===== src/rtl/cpu_pkg.sv =====
// Shared types and widths for the 16-bit CPU front end.
// Contents: address/data widths, fetch FSM state encoding and the
// fetch buffer entry payload ({pc, instr}).
package cpu_pkg;

  localparam int unsigned ADDR_W = 16;
  localparam int unsigned DATA_W = 16;

  typedef enum logic [1:0] {
    IDLE = 2'd0,
    REQ  = 2'd1,
    DROP = 2'd2
  } fetch_state_t;

  typedef struct packed {
    logic [ADDR_W-1:0] pc;
    logic [DATA_W-1:0] instr;
  } fetch_entry_t;

endpackage


===== src/rtl/fetch_unit_if.sv =====
// Fetch unit bus bundle: ROM req/ack port, decode valid/ready port and
// the redirect input from execute.
// Modports: master = fetch unit side, slave = ROM/decode/execute side.
interface fetch_unit_if;
  import cpu_pkg::*;

  logic              jump_valid;
  logic [ADDR_W-1:0] jump_addr;
  logic              rom_req;
  logic [ADDR_W-1:0] rom_addr;
  logic              rom_ack;
  logic [DATA_W-1:0] rom_data;
  logic              instr_valid;
  logic [DATA_W-1:0] instr;
  logic [ADDR_W-1:0] instr_pc;
  logic              instr_ready;

  modport master (
    input  jump_valid, jump_addr, rom_ack, rom_data, instr_ready,
    output rom_req, rom_addr, instr_valid, instr, instr_pc
  );

  modport slave (
    output jump_valid, jump_addr, rom_ack, rom_data, instr_ready,
    input  rom_req, rom_addr, instr_valid, instr, instr_pc
  );

endinterface


===== src/rtl/fetch_unit_fifo.sv =====
// fetch_fifo: synchronous DEPTH-entry FIFO of fetch_entry_t.
// Ports: clk, reset (sync, active-high), push/push_data, pop, flush,
// head (entry at read pointer), count, full, empty.
// Flush wins over push; pop alongside flush is harmless.
module fetch_fifo
  import cpu_pkg::*;
#(
  parameter int unsigned DEPTH = 2
) (
  input  logic                   clk,
  input  logic                   reset,
  input  logic                   push,
  input  fetch_entry_t           push_data,
  input  logic                   pop,
  input  logic                   flush,
  output fetch_entry_t           head,
  output logic [$clog2(DEPTH):0] count,
  output logic                   full,
  output logic                   empty
);

  localparam int unsigned PTR_W = $clog2(DEPTH);
  localparam int unsigned CNT_W = PTR_W + 1;

  fetch_entry_t     mem_q [DEPTH];
  logic [PTR_W-1:0] wr_ptr_q, wr_ptr_d;
  logic [PTR_W-1:0] rd_ptr_q, rd_ptr_d;
  logic [CNT_W-1:0] count_q, count_d;
  logic             do_push, do_pop;

  assign empty = (count_q == '0);
  assign full  = (count_q == CNT_W'(DEPTH));
  assign count = count_q;
  assign head  = mem_q[rd_ptr_q];

  // Pointer/count next state; pointers wrap naturally since DEPTH is 2^n.
  always_comb begin
    do_push  = push && !full;
    do_pop   = pop && !empty;
    wr_ptr_d = wr_ptr_q;
    rd_ptr_d = rd_ptr_q;
    count_d  = count_q;
    if (flush) begin
      wr_ptr_d = '0;
      rd_ptr_d = '0;
      count_d  = '0;
    end else begin
      if (do_push) wr_ptr_d = wr_ptr_q + PTR_W'(1);
      if (do_pop)  rd_ptr_d = rd_ptr_q + PTR_W'(1);
      count_d = count_q + CNT_W'(do_push) - CNT_W'(do_pop);
    end
  end

  // Storage is cleared on reset so the head reads as zero.
  always_ff @(posedge clk) begin
    if (reset) begin
      wr_ptr_q <= '0;
      rd_ptr_q <= '0;
      count_q  <= '0;
      mem_q    <= '{default: '0};
    end else begin
      wr_ptr_q <= wr_ptr_d;
      rd_ptr_q <= rd_ptr_d;
      count_q  <= count_d;
      if (do_push && !flush) mem_q[wr_ptr_q] <= push_data;
    end
  end

endmodule


===== src/rtl/fetch_unit.sv =====
// fetch_unit: instruction fetch front end. Owns the fetch PC, issues ROM
// reads over req/ack, buffers returned instructions and presents them to
// decode on valid/ready. Redirects from execute flush buffered and
// in-flight fetches.
// Ports: clk, reset (sync, active-high), bus (fetch_unit_if.master).
module fetch_unit
  import cpu_pkg::*;
#(
  parameter int unsigned       DEPTH      = 2,
  parameter logic [ADDR_W-1:0] RESET_ADDR = 16'h0000
) (
  input logic          clk,
  input logic          reset,
  fetch_unit_if.master bus
);

  localparam int unsigned CNT_W = $clog2(DEPTH) + 1;

  fetch_state_t      state_q, state_d;
  logic [ADDR_W-1:0] fetch_pc_q, fetch_pc_d;
  logic [ADDR_W-1:0] rom_addr_q, rom_addr_d;
  logic              rom_req_q, rom_req_d;
  logic [ADDR_W-1:0] pc_inc;
  logic              ack, pop, push, flush, full, empty;
  logic [CNT_W-1:0]  count, count_after;
  fetch_entry_t      push_data, head;

  fetch_fifo #(.DEPTH(DEPTH)) u_fifo (
    .clk       (clk),
    .reset     (reset),
    .push      (push),
    .push_data (push_data),
    .pop       (pop),
    .flush     (flush),
    .head      (head),
    .count     (count),
    .full      (full),
    .empty     (empty)
  );

  assign bus.rom_req     = rom_req_q;
  assign bus.rom_addr    = rom_addr_q;
  assign bus.instr_valid = !empty;
  assign bus.instr       = head.instr;
  assign bus.instr_pc    = head.pc;

  // Fetch sequencing: IDLE issues, REQ waits for data, DROP swallows the
  // response of a request that a jump made stale.
  always_comb begin
    state_d     = state_q;
    fetch_pc_d  = fetch_pc_q;
    rom_addr_d  = rom_addr_q;
    rom_req_d   = rom_req_q;
    ack         = rom_req_q && bus.rom_ack;
    pop         = !empty && bus.instr_ready;
    flush       = bus.jump_valid;
    push        = 1'b0;
    pc_inc      = fetch_pc_q + ADDR_W'(1);
    push_data   = '{pc: fetch_pc_q, instr: bus.rom_data};
    count_after = count - CNT_W'(pop) + CNT_W'(1);

    unique case (state_q)
      IDLE: begin
        if (bus.jump_valid) begin
          state_d    = REQ;
          fetch_pc_d = bus.jump_addr;
          rom_addr_d = bus.jump_addr;
          rom_req_d  = 1'b1;
        end else if (!full) begin
          state_d    = REQ;
          rom_addr_d = fetch_pc_q;
          rom_req_d  = 1'b1;
        end
      end
      REQ: begin
        if (ack && bus.jump_valid) begin
          fetch_pc_d = bus.jump_addr;
          rom_addr_d = bus.jump_addr;
        end else if (ack) begin
          push       = 1'b1;
          fetch_pc_d = pc_inc;
          rom_addr_d = pc_inc;
          // Keep requesting only if the slot survives this write.
          if (count_after >= CNT_W'(DEPTH)) begin
            state_d   = IDLE;
            rom_req_d = 1'b0;
          end
        end else if (bus.jump_valid) begin
          // Address must stay put until the pending ack arrives.
          state_d    = DROP;
          fetch_pc_d = bus.jump_addr;
        end
      end
      DROP: begin
        if (ack && bus.jump_valid) begin
          state_d    = REQ;
          fetch_pc_d = bus.jump_addr;
          rom_addr_d = bus.jump_addr;
        end else if (ack) begin
          rom_addr_d = fetch_pc_q;
          if (full) begin
            state_d   = IDLE;
            rom_req_d = 1'b0;
          end else begin
            state_d = REQ;
          end
        end else if (bus.jump_valid) begin
          fetch_pc_d = bus.jump_addr;
        end
      end
      default: begin
        state_d   = IDLE;
        rom_req_d = 1'b0;
      end
    endcase
  end

  always_ff @(posedge clk) begin
    if (reset) begin
      state_q    <= IDLE;
      fetch_pc_q <= RESET_ADDR;
      rom_addr_q <= RESET_ADDR;
      rom_req_q  <= 1'b0;
    end else begin
      state_q    <= state_d;
      fetch_pc_q <= fetch_pc_d;
      rom_addr_q <= rom_addr_d;
      rom_req_q  <= rom_req_d;
    end
  end

endmodule


===== src/flat_wrapper.sv =====
// flat-port wrapper written by rule: the top's interface ports become plain ports
module fetch_unit_flat import cpu_pkg::*;
#(
  parameter int unsigned       DEPTH      = 2,
  parameter logic [ADDR_W-1:0] RESET_ADDR = 16'h0000
)
  (clk, reset, bus_jump_valid, bus_jump_addr, bus_rom_ack, bus_rom_data, bus_instr_ready, bus_rom_req, bus_rom_addr, bus_instr_valid, bus_instr, bus_instr_pc);
  fetch_unit_if bus_i ();
  input logic clk;
  input logic reset;
  input wire logic [$bits(bus_i.jump_valid)-1:0] bus_jump_valid;
  input wire logic [$bits(bus_i.jump_addr)-1:0] bus_jump_addr;
  input wire logic [$bits(bus_i.rom_ack)-1:0] bus_rom_ack;
  input wire logic [$bits(bus_i.rom_data)-1:0] bus_rom_data;
  input wire logic [$bits(bus_i.instr_ready)-1:0] bus_instr_ready;
  output wire logic [$bits(bus_i.rom_req)-1:0] bus_rom_req;
  output wire logic [$bits(bus_i.rom_addr)-1:0] bus_rom_addr;
  output wire logic [$bits(bus_i.instr_valid)-1:0] bus_instr_valid;
  output wire logic [$bits(bus_i.instr)-1:0] bus_instr;
  output wire logic [$bits(bus_i.instr_pc)-1:0] bus_instr_pc;
  assign bus_i.jump_valid = bus_jump_valid;
  assign bus_i.jump_addr = bus_jump_addr;
  assign bus_i.rom_ack = bus_rom_ack;
  assign bus_i.rom_data = bus_rom_data;
  assign bus_i.instr_ready = bus_instr_ready;
  assign bus_rom_req = bus_i.rom_req;
  assign bus_rom_addr = bus_i.rom_addr;
  assign bus_instr_valid = bus_i.instr_valid;
  assign bus_instr = bus_i.instr;
  assign bus_instr_pc = bus_i.instr_pc;
  fetch_unit #(.DEPTH(DEPTH), .RESET_ADDR(RESET_ADDR)) u_core (.clk(clk), .reset(reset), .bus(bus_i));
endmodule

===== config.mk =====
export PLATFORM = ihp-sg13g2
export DESIGN_NAME = fetch_unit_flat
export DESIGN_NICKNAME = d
export VERILOG_FILES = /design/src/rtl/cpu_pkg.sv /design/src/rtl/fetch_unit_if.sv /design/src/rtl/fetch_unit_fifo.sv /design/src/rtl/fetch_unit.sv /design/src/flat_wrapper.sv
export SDC_FILE = /design/constraint.sdc
export NUM_CORES = 1
export LEC_CHECK = 0
export ABC_AREA = 1
export CORE_MARGIN = 24
export CORE_UTILIZATION = 40
export CTS_CLUSTER_SIZE = 4
export DETAILED_ROUTE_END_ITERATION = 8
export DONT_BUFFER_PORTS = 1
export PLACE_DENSITY = 0.67
export SETUP_SLACK_MARGIN = 0.5
export SLEW_MARGIN = 0
export SYNTH_ARGS = -nofsm -noshare
export SYNTH_HDL_FRONTEND = slang
export SYNTH_HIERARCHICAL = 1
export SYNTH_SLANG_ARGS = --single-unit

===== constraint.sdc =====
create_clock -name clk -period 2.3 [get_ports clk]
set_input_delay 0.115 -clock clk [delete_from_list [all_inputs] [get_ports clk]]
set_output_delay 0.115 -clock clk [all_outputs]
set_load 0.1 [all_outputs]

Word-level counts from Yosys, hierarchy flattened:

Index checks and enable logic that the tools add are counted.

* flip-flop bits (word level): 103
* output and inout bits: 50
* bits of input ports: 37
* word-level logic and storage cells: 98

* $lt $le $gt $ge: 4
* equal/unequal tests: 15
* reduce and logical (&&, ||, !) cells: 18
* bitwise gates (word level): 2
* add/subtract/negate cells: 7
* multiplexer cells: 41

Operators with widths (count)
* $mux W16: 11
* $mux W32: 4
* $pmux W16 S3: 2
* $bwmux W64: 1
* $demux W32 S1: 1
* $add A16 B1 Y16 const B: 1
* $mux W2: 8
* $mux W1: 12
* $ne A3 B3 Y1 const B: 3
* $ne A2 B1 Y1 const B: 4
* $logic_and A1 B1 Y1: 7
* $reduce_and A7 Y1: 1
* $ge A2 B2 Y1 const B: 3
* $ne A3 B1 Y1 const B: 2
* $pmux W2 S3: 1
* $reduce_and A5 Y1: 1
* $eq A2 B2 Y1 const B: 2
* $logic_not A2 Y1: 2
* $ne A2 B2 Y1 const B: 2
* $not A1 Y2: 2
* $reduce_and A4 Y1: 1
* $sub A2 B1 Y2: 2
* $logic_not A1 Y1: 3
* $ne A3 B2 Y1 const B: 1
* other kinds (9): 10

Logic depth before layout (Yosys ltp):

Gate-level depths: netlist of the first run.

* depth after elaboration: 10
* gate-level depth with buffers: 14
* gate-level depth less buffers: 12

Hierarchy:

The synthesis of the first run kept the hierarchy.

Modules (own cells, without submodules)
* fetch_fifo: sequential area each 3331.2 um^2, cells each 319, area each 6145.4 um^2, times used 1
* fetch_unit: sequential area each 1714.6 um^2, cells each 398, area each 4840.5 um^2, times used 1

Worst setup path after synthesis of the first run:

OpenSTA, ideal clock, no wires.

* kind: reg-to-reg
* start: register u_core.rom_req_q (netlist: u_core/bus.rom_req)
* end: register u_core/u_fifo/mem_q[10] (netlist name)
* arrival: 1690 ps
* slack: 487 ps
* clock period less this slack: 1813 ps
* stages on the path, launching flop included: 12
* library setup time: 123 ps
* buffers on the path: 3
* data required time: 2177 ps
* cell sequence: dfrbpq_1 nand2_1 nor2_1 inv_1 nor2_1 buf_2 nand2_2 nor3_2 buf_8 buf_16 o21ai_1 a21oi_1

* longest elaborated chain between the ends: 6

Ends and longest elaborated chain
* start: declaration: RTL line fetch_unit.sv:22 `logic rom_req_q, rom_req_d;`
* start signal: assignment: RTL line fetch_unit.sv:128 `rom_req_q <= rom_req_d;`
* $logic_and A1 B1 Y1 (*): RTL line fetch_unit.sv:54 `ack = rom_req_q && bus.rom_ack;`
* $mux W1 / $logic_and A1 B1 Y1 (equally long branches): RTL line fetch_unit.sv:79, fetch_unit.sv:76
* $mux W1 (*): RTL line fetch_unit.sv:76 `if (ack && bus.jump_valid) begin`
* $mux W1 (*): RTL line fetch_unit.sv:62 `unique case (state_q)`
* via u_core.push: RTL line fetch_unit.sv:24 `logic ack, pop, push, flush, full, empty;`
* $logic_and A1 B1 Y1 (*): RTL line fetch_unit_fifo.sv:38 `do_push = push && !full;`
* $logic_and A1 B1 Y1 (*): RTL line fetch_unit_fifo.sv:65 `if (do_push && !flush) mem_q[wr_ptr_q] <= push_data;`
* end signal: indexed assignment: RTL line fetch_unit_fifo.sv:65
* end: declaration: RTL line fetch_unit_fifo.sv:25 `fetch_entry_t mem_q [DEPTH];`

The timed path passes the listed nets; every way through them passes the cells marked *.
A chain may end at the register's enable or synchronous reset.

Worst setup path after layout of the first run:

* start: register u_core.fetch_pc_q[1]
* end: register u_core.rom_addr_q[14] (netlist: u_core/bus.rom_addr[14])

* longest elaborated chain between the ends: 4

Ends and longest elaborated chain
* start: declaration: RTL line fetch_unit.sv:20 `logic [ADDR_W-1:0] fetch_pc_q, fetch_pc_d;`
* start signal: assignment: RTL line fetch_unit.sv:126 `fetch_pc_q <= fetch_pc_d;`
* $add A16 B1 Y16: RTL line fetch_unit.sv:58 `pc_inc = fetch_pc_q + ADDR_W'(1);`
* $mux W16: RTL line fetch_unit.sv:79 `end else if (ack) begin`
* $mux W16: RTL line fetch_unit.sv:76
* $pmux W16 S3: RTL line fetch_unit.sv:62
* end signal: assignment: RTL line fetch_unit.sv:127 `rom_addr_q <= rom_addr_d;`
* end: declaration: RTL line fetch_unit.sv:21 `logic [ADDR_W-1:0] rom_addr_q, rom_addr_d;`

Every way passes these cells. The select of a mux whose other input is x is not followed.

==> results of run 1 <==
[registers in the layout (all words and copies together), names as in the netlist]
register	flops
u_core/u_fifo/mem_q	64
u_core/u_fifo/rd_ptr_q	1
u_core/state_q	2
u_core/u_fifo/wr_ptr_q	1
u_core/u_fifo/count	2
u_core/bus.rom_req	1
u_core/bus.rom_addr	16
u_core/fetch_pc_q	16
[logic make-up (layout without fill, tap and decap cells)]
kind of cell | Yosys count | count (layout) | synth area share, %
other cells | 2 | 103 | 0.132
buf+inv | 121 | 215 | 10.9
flops | 103 | 103 | 45.9
simple gates | 186 | 186 | 13.8
compound gates | 262 | 262 | 22.5
xor+xnor | 11 | 11 | 1.45
mux | 32 | 32 | 5.29
[layer usage]
metal   share of wire (%)  GRT usage (%)  wire [um]  vias up
Metal4                3.1              0        725        0
Metal2                 49           16.3      11500     2434
Metal1                  -              -          -     2794
Metal5                  0              0          0        -
Metal3                 48           11.7      11100      131
[critical path, delay by kind of cell (launching register included)]
family,cells,cell delay [ps]
buffers and inverters,1,110
flip-flops,1,220
XOR/XNOR,1,140
AND/OR/NAND/NOR,7,970
AO/OA/AOI/OAI,1,90
[worst paths after layout]
path,startpoint,end,slack [ps]
worst max-delay path,u_core/fetch_pc_q[1],u_core/bus.rom_addr[14],620
worst min register to register,u_core/u_fifo/mem_q[61],u_core/u_fifo/mem_q[61],330
worst min-delay path,bus_jump_addr[9],u_core/bus.rom_addr[9],40
worst max register to register,u_core/fetch_pc_q[1],u_core/bus.rom_addr[14],620
[cells in the mapped netlist]
cell	number
buf_8	10
a22oi_1	8
nor3_2	5
and2_1	3
buf_2	3
nor2b_1	6
buf_16	6
nand2b_1	3
xnor2_1	11
nor3_1	14
nor2_2	1
nand3_1	15
dfrbpq_1	103
nand2_1	89
inv_1	74
o21ai_1	117
nand3b_1	1
nor2b_2	1
nor2_1	40
a221oi_1	11
buf_4	7
inv_4	2
nand2_2	4
a21oi_1	120
tiehi	2
buf_1	19
mux2_1	32
a21o_1	6
nand4_1	4
[power by group]
part	switching [mW]	internal [mW]	total, mW
sequential	0.395	2.62	3.02
combinational	0.471	0.208	0.679
clock	0.556	1.08	1.64
[through the flow]
stage | total power, mW | area (um2) | hold slack, ps | std cells | setup WS, ps
CTS | 5.35 | 12700 | 7.47 | 901 | 580
floorplan | 3.50 | 11700 | 226 | 818 | 687
finish | 5.34 | 12800 | 36.7 | 912 | 618
detailed placement | 3.67 | 11500 | 178 | 847 | 403
global placement | 3.67 | 11500 | 178 | 847 | 516
global route | 5.53 | 12800 | 34.0 | 912 | 502
[repair_timing]
| item | in CTS | in global routing |
|---|---|---|
| setup buffers | 3 | 9 |
| gates cloned | 0 | 0 |
| hold endpoints to repair | 48 | 0 |
| resized for setup | 0 | 13 |
| pin swaps | 2 | 7 |
| endpoints found under the setup margin | 7 | 69 |
| hold buffers | 19 | 0 |
[layout make-up]
cell class	instances	area, um2	area share, %
Clock buffer	23	793	6.21
Clock inverter	9	49.0	0.384
Inverter	76	430	3.37
Multi-Input combinational cell	491	4730	37.1
Sequential cell	103	5050	39.6
Tie cell	103	748	5.86
Timing Repair Buffer	107	967	7.58
==> reports/summary.md, run 1 <==
The synthesized design contains 103 register bits. Leaving out fill and tap cells, the most frequent cell in the layout is a21oi_1. In the final layout, the share of cells above drive strength 1 is 5.04%.

The overall die width is 214 um. Number of global-route vias before repair: 5454. The placer's final routability congestion estimate was 0.541; the final-report setup violation count was 0.

The count of different cell masters after synthesis was 29. The run gives 0 as the residual DRC count. The starting density of the core is 40.8%.

For the worst setup path, the data required time is 2460 ps. Timing would allow up to 0.595 GHz. VDD sags by at most 0.00407 V.

The number of instances on the worst hold path works out to 4. Row generation in the floorplan step produced 43 rows. Dividing the detail-routed wire length by the instance count gives 25.5 um. Ranked by total cell area, the synthesized netlist is headed by dfrbpq_1 (46%), a21oi_1 (9.9%), o21ai_1 (9.7%). The checks that failed: max-fanout violations.

During placement, the flow inserted port buffers numbering 0. Counting stages on the worst path, the most repeated cell is nor3_2. TritonCTS built the clock tree.

The final critical path takes up 73.1% of the cycle. The remaining antenna violation count after routing was 0. In the layout the commonest cells are a21oi_1 (120), o21ai_1 (117), tiehi (103), dfrbpq_1 (101), nand2_1 (89). The total overflow left after global routing is 0. The tools report the number of max-fanout violations in the final report as 1. In this run the tightest slew margin relative to its limit is 80.4%.

The filler cells instantiated in the layout total 1627. Entering global routing, the biggest net connects 25 pins. The post-CTS clock slew at the launch and capture registers of the worst setup and hold paths was 30 ps; the full die area was 45700 um2. Library cell used as clock root buffer: buf_8. Synthesis produced 717 cells. Setup repair after global routing left no endpoint under its margin. The mapped netlist covers 11000 um2. The run gives 18000 um as the detailed-placement wirelength estimate.

After the first detailed-routing iteration, the DRC count stood at 265. Summed over its instances, the top area cell type makes up 45.9% of the synthesized netlist area. Global routing consumed, over all layers together, 6.87% of the routing resources. For this run, the register share of the synthesized area comes to 45.9%. Total length of routed wires: 23300 um. Worst min-delay path class: in2reg. The biggest area contributor in the post-synthesis netlist is dfrbpq_1.

The delay of the slowest critical-path stage was 220 ps; the detail-routed via count per cell was 5.88. By startpoint and endpoint, the worst setup path is classified as reg2reg. STA classifies the critical path startpoint as a flop. The clock drives 103 sinks. The tools report the maximum buffer depth of the clock tree as 2.

The core footprint came out at 26900 um2. The floorplan step set the die height to 214 um. The slowest stage of the critical path belongs to the cell dfrbpq_2. The clock arrives with 7.75 ps of skew. Dividing total power by cell area gives a power density of 418 nW/um2. At the pin with the least slew margin, the transition time is 491 ps.

Dividing the synthesized area by the synthesized cell count gives 15.3 um2. Yosys printed 5 warnings. The first global-routing pass estimated 35900 um of wire. The tools report the core utilization of the finished layout as 47.4%.

Of all nets on the critical path, the largest fanout is 6. The final critical delay including setup and external delays was 1680 ps; the endpoint arrival time on the critical path was 1840 ps. The logs give 0 for the tap cell count and 5359 for the via count of the routed design.

The area growth from synthesis to layout is 16.2%. The cell leakage power was 940 nW. The tools report the number of slew-limit violations in the final report as 0. The critical path goes through nand2_2, nor3_2, nand4_1, nor3_2, nand4_1, buf_2, nor3_2, xnor2_1, nand2_1, a21oi_1.

The final total negative setup slack is 0 ps. The worst-skew pair later-pin latency was 300 ps; the number of clock buffers inserted by TritonCTS was 17. The worst setup path is captured at a flop.

The logs give 0 for the hold violation count in the final report and 0 for the count of maximum capacitance violations. The tools report the number of antenna violations at the first check in global routing as 0. The worst-case reg-to-reg path depth is 10, and the antenna diode instance count is 0.

The flow ran to the end, but the final reports show violations. For this design the top-level I/O count stands at 87. The first TritonRoute pass finished after 5 iterations. Level count of the clock H-tree: 4.

The net count of the finished layout is 936.
Power figures use the tool's default switching activity.
==> run 2, diff against run 1 <==
- PLACE_DENSITY: 0.67 -> 0.69
- clock period: 2.3 -> 1.4 ns (I/O delays scaled with it)
==> reports/summary.md, run 2 (synthesized netlist as in run 1, its figures left out) <==
The total I/O pin count was 87 (unchanged). The most common library cell in the layout ignoring fill and taps is o21ai_1. For the detailed router's first-iteration violation count, the log shows 439 (+66%). Overall track demand over capacity in global routing: 7.78% (+0.90 points). The floorplan die height is 214 um (unchanged), and the number of slew-limit violations in the final report is 0 (unchanged).

The cell leakage power came out at 832 nW (-11%). For the tightest slew margin relative to the limit, the log shows 90.5% (+10 points). The number of max-fanout violations in the final report was 1 (unchanged); the part of the cycle the worst path needs was 108% (+35 points). The starting density of the core came out at 40.8% (unchanged).

TritonCTS built the clock tree. Overall die width: 214 um (unchanged). Share of post-route cells with drive strength above 1: 25.6% (+21 points). The area taken by flip-flops and latches came out at 5060 um2 (+0.18%).

For the CTS sink count, the log shows 103 (unchanged). The tools report the residual DRC count as 0 (unchanged). The logs give 0.661 GHz (+11%) for the achievable frequency and 0 (unchanged) for the number of antenna violations at the first check in global routing. The worst-skew pair later-pin latency was 300 ps (about the same). The proportion of total power due to net switching came out at 26.8% (+0.13 points). The full die area was 45700 um2 (unchanged). The critical-path maximum fanout was 4 (-2). The final-report setup violation count was 10 (+10); the via count of the routed design was 6148 (+15%). In this run the worst hold path is classified as in2reg.

The run gives 0 (unchanged) as the antenna diode instance count. Setup repair after global routing could not meet its margin everywhere. The wire length per cell after detailed routing is 26.3 um (+2.9%), and the total length of routed wires is 27400 um (+18%). The tools report the power dissipated by switching net loads as 2.50 mW (+76%). The count of maximum capacitance violations was 0 (unchanged); the core utilization of the finished layout was 61.4% (+14 points). The detail-routed via count per cell is 5.88 (+0.12%), and the level count of the clock H-tree is 4 (unchanged). The tools report the placer's final routability congestion estimate as 0.545 (+0.65%).

The post-route clock skew is 4.32 ps (-3.43 ps). The number of clock buffers inserted by TritonCTS is 17 (unchanged). The post-CTS clock slew at the launch and capture registers of the worst setup and hold paths works out to 30 ps (about the same). The number of standard-cell rows in the floorplan came out at 43 (unchanged). The logs give 5080 um2 (+7.5%) for the area of the multi-input gates and 0 (unchanged) for the tap cell count. The total global routing overflow came out at 0 (unchanged). For the logic gate share of total power, the log shows 24.7% (+12 points). The logs give 0 (unchanged) for the hold violation count in the final report and 47.2% (-9.4 points) for the power share of the sequential group.

The area overhead of the layout relative to synthesis is 50.4%, and the maximum number of pins on one net before global-route repair is 24 (-4.0%). Launching element type of the critical path: a flop. The slack of the critical path is -113 ps (-732 ps), and the maximum buffer depth of the clock tree is 2 (unchanged). The worst voltage drop across the vdd grid was 0.00973 V (+140%).

The power density of the placed cells came out at 567 nW/um2 (+36%). In the layout the commonest cells are o21ai_1 (117), tiehi (103), buf_1 (101), dfrbpq_1 (96), a21oi_1 (94). The worst hold slack after final layout is 6.72 ps (-30.0 ps).

The final critical delay including setup and external delays was 1510 ps (-168 ps). The run finished, with violations left. The number of flip-flops in the largest register was 64 (unchanged); the number of nets in the layout was 1075 (+15%).

The run gives 1283 (-21%) as the filler cell count. The logs give 1690 ps (-150 ps) for the endpoint arrival time on the critical path and 28.1% (-2.6 points) for the clock power share. The design internal power was 6.86 mW (+75%). Ranked by flip-flop count, first place goes to u_core/u_fifo/mem_q.

For the data required time of the critical path, the log shows 1570 ps (-890 ps). By startpoint and endpoint, the worst setup path is classified as reg2reg. The remaining antenna violation count after routing came out at 0 (unchanged). For the wire length of the first global-routing pass, the log shows 40600 um (+13%).

The total of buffers placed on input and output ports was 0 (unchanged). Slew at the pin with the worst max-slew slack: 237 ps (-254 ps). The number of global-route vias before repair came out at 6070 (+11%). The logs give 26900 um2 (unchanged) for the core footprint and 18300 um (+2.1%) for the detailed-placement wirelength estimate. The final reports fail on max-fanout violations, negative setup slack.

The library cell used as clock root buffer was buf_8. The detailed-router iteration count before antenna repair came out at 5 (unchanged). STA classifies the critical path endpoint as a flop.
[run 2: per-stage QoR]
step	area [um2]	worst slack [ps]	total power, mW	TNS [ps]	std cells
after floorplan	12100	-171	5.85	-6940	818
after global placement	12300	55.4	6.20	0	896
after detailed placement	12300	-9.94	6.20	-9.94	898
after CTS	15600	-10.5	9.20	-10.5	1017
after global routing	16500	-210	9.69	-2110	1045
final	16500	-113	9.36	-580	1045
[run 2: path summary, 6_finish.rpt]
| path | depth (start not counted) | from | to | slack, ps |
|---|---|---|---|---|
| setup / recovery | 11 | u_core/fetch_pc_q[1] | u_core/bus.rom_addr[14] | -110 |
| hold reg to reg | 2 | u_core/u_fifo/mem_q[53] | u_core/u_fifo/mem_q[53] | 330 |
| setup reg to reg | 11 | u_core/fetch_pc_q[1] | u_core/bus.rom_addr[14] | -110 |
| hold / removal | 3 | bus_jump_valid | u_core/fetch_pc_q[3] | 7 |
[run 2: power groups by stage]
stage	registers (mW)	logic (mW)	clock network [mW]
after detailed placement	4.45	1.75	0
after CTS	4.42	2.12	2.67
after global routing	4.44	2.46	2.79
after global placement	4.45	1.75	0
final	4.42	2.31	2.63
after floorplan	4.96	0.885	0
[run 2: final cells by class]
cell class / count / area share (%)
clock inverters: 9 / 0.297
inverters: 76 / 2.91
repair buffers: 246 / 26.3
clock buffers: 17 / 4.54
flip-flops and latches: 103 / 30.6
tie cells: 103 / 4.52
multi-input cells: 491 / 30.8
[run 2: worst max-delay path, stage by stage (launching register included)]
cell	delay, ps
dfrbpq_1	190
nand2_2	60
nor3_2	90
nand4_1	170
nor3_2	130
nand4_1	160
buf_2	120
nor3_2	110
buf_8	110
xnor2_1	90
nand2_1	90
a21oi_1	70
[run 2: layer usage]
metal	wire length, um	GRT usage, %	up-vias
Metal5	0	0	-
Metal4	1240	0.205	0
Metal3	12100	12.5	217
Metal2	14100	19.1	2848
Metal1	-	-	3083
[run 2: what timing repair did]
| item | CTS | global route |
|---|---|---|
| endpoints found under the hold margin | 52 | 0 |
| setup buffers | 71 | 26 |
| hold buffers | 22 | 0 |
| pin swaps | 34 | 33 |
| endpoints found under the setup margin | 153 | 136 |
| gates resized for setup | 198 | 61 |
